**config.mk**
```make
export PLATFORM = ihp-sg13g2
export DESIGN_NAME = lsu_stage
export DESIGN_NICKNAME = d
export VERILOG_FILES = /design/src/rtl/lsu_pkg.sv /design/src/rtl/load_extract.sv /design/src/rtl/lsu_stage.sv
export SDC_FILE = /design/constraint.sdc
export NUM_CORES = 1
export LEC_CHECK = 0
export BUFFER_PORTS_ARGS = -buffer_cell sg13g2_buf_2
export CORE_UTILIZATION = 53
export CTS_BUF_LIST = sg13g2_buf_8 sg13g2_buf_16
export DETAILED_ROUTE_END_ITERATION = 10
export HOLD_SLACK_MARGIN = 0.03
export PLACE_DENSITY = 0.83
export SYNTH_ARGS = -nofsm -noshare
export SYNTH_HDL_FRONTEND = slang
export SYNTH_SLANG_ARGS = --single-unit
export TNS_END_PERCENT = 20
```
**constraint.sdc**
```tcl
create_clock -name clk -period 1.6 [get_ports clk]
set_input_delay 0.08 -clock clk [delete_from_list [all_inputs] [get_ports clk]]
set_output_delay 0.08 -clock clk [all_outputs]
set_load 0.02 [all_outputs]
```
**src/rtl/lsu_pkg.sv**
```systemverilog
// lsu_pkg: memory-op encodings, stage states, lane strobes and op classification helpers.
package lsu_pkg;
    localparam logic [3:0] OP_NONE = 4'b0000;
    localparam logic [3:0] OP_LB   = 4'b0001;
    localparam logic [3:0] OP_LH   = 4'b0010;
    localparam logic [3:0] OP_LW   = 4'b0011;
    localparam logic [3:0] OP_LBU  = 4'b0100;
    localparam logic [3:0] OP_LHU  = 4'b0101;
    localparam logic [3:0] OP_SB   = 4'b1001;
    localparam logic [3:0] OP_SH   = 4'b1010;
    localparam logic [3:0] OP_SW   = 4'b1011;

    localparam logic [3:0] STRB_B = 4'b0001;
    localparam logic [3:0] STRB_H = 4'b0011;
    localparam logic [3:0] STRB_W = 4'b1111;

    typedef enum logic [1:0] {IDLE, REQ, RESP, OUT} state_e;

    function automatic logic is_load(input logic [3:0] op);
        return op inside {OP_LB, OP_LH, OP_LW, OP_LBU, OP_LHU};
    endfunction

    function automatic logic is_store(input logic [3:0] op);
        return op inside {OP_SB, OP_SH, OP_SW};
    endfunction

    // Unrecognised codes collapse to NONE so the rest of the stage sees only legal ops.
    function automatic logic [3:0] norm_op(input logic [3:0] op);
        return (is_load(op) || is_store(op)) ? op : OP_NONE;
    endfunction

    function automatic logic misaligned(input logic [3:0] op, input logic [1:0] a);
        return ((op == OP_LH || op == OP_LHU || op == OP_SH) && a[0]) ||
               ((op == OP_LW || op == OP_SW) && a != 2'b00);
    endfunction
endpackage

```
**src/rtl/load_extract.sv**
```systemverilog
// load_extract: selects the addressed byte/halfword of a read word and sign- or zero-extends it.
module load_extract
    import lsu_pkg::*;
(
    input  logic [31:0] rdata,
    input  logic [1:0]  addr,
    input  logic [3:0]  op,
    output logic [31:0] value
);
    logic [7:0]  b;
    logic [15:0] h;

    always_comb begin
        b = rdata[{addr, 3'b000} +: 8];
        h = addr[1] ? rdata[31:16] : rdata[15:0];
        value = op == OP_LB  ? {{24{b[7]}}, b} :
                op == OP_LBU ? {24'b0, b} :
                op == OP_LH  ? {{16{h[15]}}, h} :
                op == OP_LHU ? {16'b0, h} : rdata;
    end
endmodule

```
**src/rtl/lsu_stage.sv**
```systemverilog
// lsu_stage: load/store stage issuing at most one memory transaction per instruction
// and presenting extended write-back data over a valid/ready handshake.
module lsu_stage
    import lsu_pkg::*;
#(
    parameter int WIDTH = 32
) (
    input  logic             clk,
    input  logic             rst,
    input  logic             in_valid,
    output logic             in_ready,
    input  logic [WIDTH-1:0] alu_result,
    input  logic [WIDTH-1:0] store_data,
    input  logic [3:0]       mem_op,
    input  logic [4:0]       rd_addr,
    input  logic             rd_wen,
    output logic             mem_req_valid,
    input  logic             mem_req_ready,
    output logic [WIDTH-1:0] mem_addr,
    output logic             mem_wen,
    output logic [WIDTH-1:0] mem_wdata,
    output logic [3:0]       mem_wstrb,
    input  logic             mem_rvalid,
    input  logic [WIDTH-1:0] mem_rdata,
    output logic             out_valid,
    input  logic             out_ready,
    output logic [WIDTH-1:0] wb_data,
    output logic [4:0]       wb_rd,
    output logic             wb_wen,
    output logic             misalign
);
    state_e           state, state_d;
    logic [3:0]       op_q, op_in;
    logic [WIDTH-1:0] addr_q, sdata_q, wb_data_q, ld_val;
    logic [4:0]       rd_q;
    logic             rd_wen_q, mis_q, in_ready_q, mis_in, req, st;

    assign op_in  = norm_op(mem_op);
    assign mis_in = misaligned(op_in, alu_result[1:0]);

    load_extract u_extract (
        .rdata (mem_rdata),
        .addr  (addr_q[1:0]),
        .op    (op_q),
        .value (ld_val)
    );

    always_comb begin
        state_d = state;
        case (state)
            IDLE: if (in_valid) state_d = (op_in == OP_NONE || mis_in) ? OUT : REQ;
            REQ:  if (mem_req_ready) state_d = is_store(op_q) ? OUT : RESP;
            RESP: if (mem_rvalid) state_d = OUT;
            OUT:  if (out_ready) state_d = IDLE;
            default: state_d = IDLE;
        endcase
    end

    // in_ready is registered from the next state so it never follows out_ready combinationally.
    always_ff @(posedge clk or negedge rst) begin
        if (!rst) begin
            state      <= IDLE;
            in_ready_q <= 1'b0;
            op_q       <= OP_NONE;
            addr_q     <= '0;
            sdata_q    <= '0;
            wb_data_q  <= '0;
            rd_q       <= '0;
            rd_wen_q   <= 1'b0;
            mis_q      <= 1'b0;
        end else begin
            state      <= state_d;
            in_ready_q <= state_d == IDLE;
            if (state == IDLE && in_valid) begin
                op_q      <= op_in;
                addr_q    <= alu_result;
                sdata_q   <= store_data;
                wb_data_q <= alu_result;
                rd_q      <= rd_addr;
                rd_wen_q  <= rd_wen;
                mis_q     <= mis_in;
            end
            if (state == RESP && mem_rvalid) wb_data_q <= ld_val;
        end
    end

    assign req           = state == REQ;
    assign st            = is_store(op_q);
    assign in_ready      = in_ready_q;
    assign mem_req_valid = req;
    assign mem_addr      = req ? {addr_q[WIDTH-1:2], 2'b00} : '0;
    assign mem_wen       = req && st;
    assign mem_wstrb     = !(req && st) ? 4'b0000 :
                           op_q == OP_SB ? STRB_B << addr_q[1:0] :
                           op_q == OP_SH ? STRB_H << addr_q[1:0] : STRB_W;
    assign mem_wdata     = !(req && st) ? '0 :
                           op_q == OP_SB ? {4{sdata_q[7:0]}} :
                           op_q == OP_SH ? {2{sdata_q[15:0]}} : sdata_q;
    assign out_valid     = state == OUT;
    assign wb_data       = wb_data_q;
    assign wb_rd         = rd_q;
    assign wb_wen        = rd_wen_q && rd_q != 5'd0 && !st && !mis_q;
    assign misalign      = mis_q;
endmodule

```
==> key figures <==
Clock network
  • CTS buffer count: 17
  • Clk Latency, worst-skew pair: 0.29 ns
  • Worst-path clk slew: roughly 0.030 ns
  • Clock Tree Root: buf_8
  • Num Clock Sinks: 110
  • H-tree depth: 4
  • CTS tree: built
  • CTS max path bufs: 2

Job
  • Max Cap Viol: 0

STA
  • Post-Route Skew: about 0.008 ns
  • Slew margin rel.: between 80% and 90%
  • Fmax achieved: between 600 and 700 MHz
  • Worst-Margin Slew: 0.3497 ns
  • Min Tclk post-route: approximately 1.5 ns
  • Max-fanout violation count: 1
  • Final period util: a little over nine tenths
  • Sum Neg Setup Slack: 0 ns
  • # setup viols final: 0
  • Slew Limit Fails: 0
  • Hold slack: between 0.04 and 0.05 ns
  • Fin. Hold Viols: 0

Floorplan
  • Die Height: 182.8 um
  • Starting Density: a little over half
  • Row count: 38
  • Core area: between 20000 and 25000 um^2
  • Die width: about 180 um
  • TAP cells: 0
  • Die ar.: 33430 um^2
  • Ports: 223

Detailed routing
  • Post-route DRC: 0
  • Vias: 6398
  • Routed vias/inst: 6.182
  • DR iter-0 viols: approximately 450
  • Routed Wire Length: approximately 32 mm
  • DR pass1 iterations: 5
  • WL per Instance: roughly 31 um
  • Final ANT Viol Nets: 0

Worst setup path
  • CP required: 1.52 ns
  • Critical path data arrival time: around 1.5 ns
  • Endpoint class of the critical path: output port
  • Setup CP Type: register to output port
  • Element type at the critical path start: register
  • Crit Path Max Fanout: 8

Synth
  • Post-synth top flop: dfrbpq_1
  • Library cells used by synthesis: 32
  • Post-synth top area cell: dfrbpq_1
  • Most common cell in the netlist: dfrbpq_1
  • Ys Warns: 1
  • Top cells by count, synth: dfrbpq_1 (110), mux2_1 (84), nand2_1 (79)
  • Synth area leaders: dfrbpq_1 (47%), mux2_1 (13%), o21ai_1 (5.5%), nand2_1 (5.0%), a21oi_1 (4.4%)
  • Synthesized flop and latch total: 110
  • Netlist Area Pre-Place: approximately 12000 um^2
  • Post-synth top area share: between 40% and 50%
  • Cells after Synth: around 670
  • Syn_area_per_cell: 17.42 um^2
  • Post-synthesis sequential area ratio: 46.53%

Cells and area
  • Area growth, synth to finish: 36.97%
  • ANT cells: 0
  • Nets: approximately 1100
  • Proportion of layout cells with a drive suffix above 1: between 20 and 30%

Pwr
  • P per Cell Area: around 860 nW/um^2
  • Final Power: between 10 and 15 mW
  • Max VDD drop: 17.08 mV
  • Lkg Pwr: about 470 nW

Global routing
  • Maximum number of pins on one net before global-route repair: 17
  • Grt ovf: 0
  • Number of global-route vias before repair: roughly 6400
  • Total track usage: ~12%
  • Initial antenna violation count: 0
  • First-pass GRT wire length: roughly 47 mm

Outcome
  • Violated checks: fanout limit
  • Status: finished with violations

Place
  • Port Buf Inserts: 220
  • Post-DP HPWL: roughly 24 mm
  • Placer Congestion: between 0.5 and 0.6

Worst hold path
  • Type of the worst min-delay path: primary input to register
==> final timing paths <==
check                                   start            end  slack [ns]  cells past startpoint
worst max-delay path                  op_q[3]  mem_wdata[25]        0.07                      6
worst min-delay path            mem_req_ready       in_ready        0.05                      3
worst max register to register        op_q[0]    wb_data[18]        0.09                      7
worst min register to register    wb_data[26]    wb_data[26]        0.29                      2
max in group asynchronous                 rst    wb_data[17]        0.69                      4
min in group asynchronous                 rst    sdata_q[29]        0.36                      2
==> cell type report <==
| cell class | count | area, um^2 |
|---|---|---|
| Clock buffer | 17 | 749.3 |
| Clock inverter | 2 | 10.89 |
| Fill cell | 902 | 5302 |
| Inverter | 18 | 97.98 |
| Multi-Input combinational cell | 473 | 5429 |
| Sequential cell | 110 | 5391 |
| Tie cell | 2 | 14.52 |
| Timing Repair Buffer | 413 | 4173 |
==> where the power goes <==
| group | switching [mW] | internal, mW |
|---|---|---|
| combinational | 2.65 | 2.42 |
| clock | 0.795 | 1.50 |
| sequential | 0.629 | 5.64 |
==> cells in the final DEF (no fill, tap or decap), types with 2 or more instances in the layout <==
cell type | netlist | final
buf_8 | 2 | 2
dlygate4sd3_1 | 0 | 79
and2_1 | 51 | 50
nand3b_1 | 2 | 2
and3_1 | 2 | 2
mux2_1 | 84 | 84
mux4_1 | 9 | 9
o21ai_1 | 70 | 70
buf_16 | 2 | 16
nor2_1 | 18 | 18
nor3_2 | 1 | 2
nand2_1 | 79 | 75
dfrbpq_1 | 110 | 109
tielo | 1 | 2
buf_1 | 26 | 92
inv_1 | 18 | 20
nor3_1 | 11 | 10
a22oi_1 | 24 | 24
a221oi_1 | 3 | 3
nand2_2 | 0 | 4
nor2b_2 | 3 | 5
nand2b_1 | 5 | 5
buf_2 | 21 | 240
or3_1 | 9 | 9
nor4_1 | 2 | 2
nor2b_1 | 11 | 9
a21oi_2 | 10 | 10
a21oi_1 | 56 | 56
a21o_1 | 19 | 19
==> flip-flops by register name (all words and copies together), names as in the netlist <==
register  cells
addr_q       32
sdata_q      32
wb_data      32
wb_rd         5
op_q          4
state         2
in_ready      1
misalign      1
rd_wen_q      1
==> per-stage QoR <==
| stage | instances | util [%] | instance area [um^2] | setup slack, ns |
|---|---|---|---|---|
| 2_1_floorplan | 666 | - | 11590 | 0.4416 |
| 3_3_place_gp | 914 | 64.20 | 13590 | 0.1072 |
| 3_5_place_dp | 914 | 64.20 | 13590 | 0.1203 |
| 4_1_cts | 1015 | 74.07 | 15680 | 0.01911 |
| 5_1_grt | 1035 | 74.95 | 15870 | -0.005087 |
| 6_report | 1035 | 74.95 | 15870 | 0.07077 |
==> logic make-up after synthesis <==
| logic type | after synthesis | share of synthesized area (%) |
|---|---|---|
| simple gates | 197 | 14.52 |
| compound gates | 182 | 15.83 |
| flops | 110 | 46.53 |
| mux | 93 | 16.12 |
| buf+inv | 81 | 6.814 |
| xor+xnor | 1 | 0.1253 |
| other cells | 1 | 0.06266 |
==> critical path: stages, from the launching register on <==
cell	delay, ns
dfrbpq_2	0.22
nor2b_2	0.17
nor2b_2	0.17
nand2_2	0.14
buf_1	0.18
a21oi_1	0.14
buf_2	0.14
==> repair_timing <==
action                                  4_1_cts  5_1_grt
endpoints found under the setup margin       35       42
pin swaps                                     0        3
hold buffers                                 79        0
hold endpoints to repair                     91        0
resized for setup                             5       11
setup buffers                                 3       21
==> per-layer routing <==
| layer | track usage (%) | routed length (um) | vias to the layer above | share of wire, % |
|---|---|---|---|---|
| Metal5 | 0 | 0 | - | 0 |
| Metal4 | 1.088 | 2224 | 0 | 7.0 |
| Metal3 | 17.42 | 12590 | 311 | 40 |
| Metal2 | 32.96 | 16870 | 2936 | 53 |
| Metal1 | - | - | 3151 | - |
No activity file was read; power rests on OpenSTA's default activity.
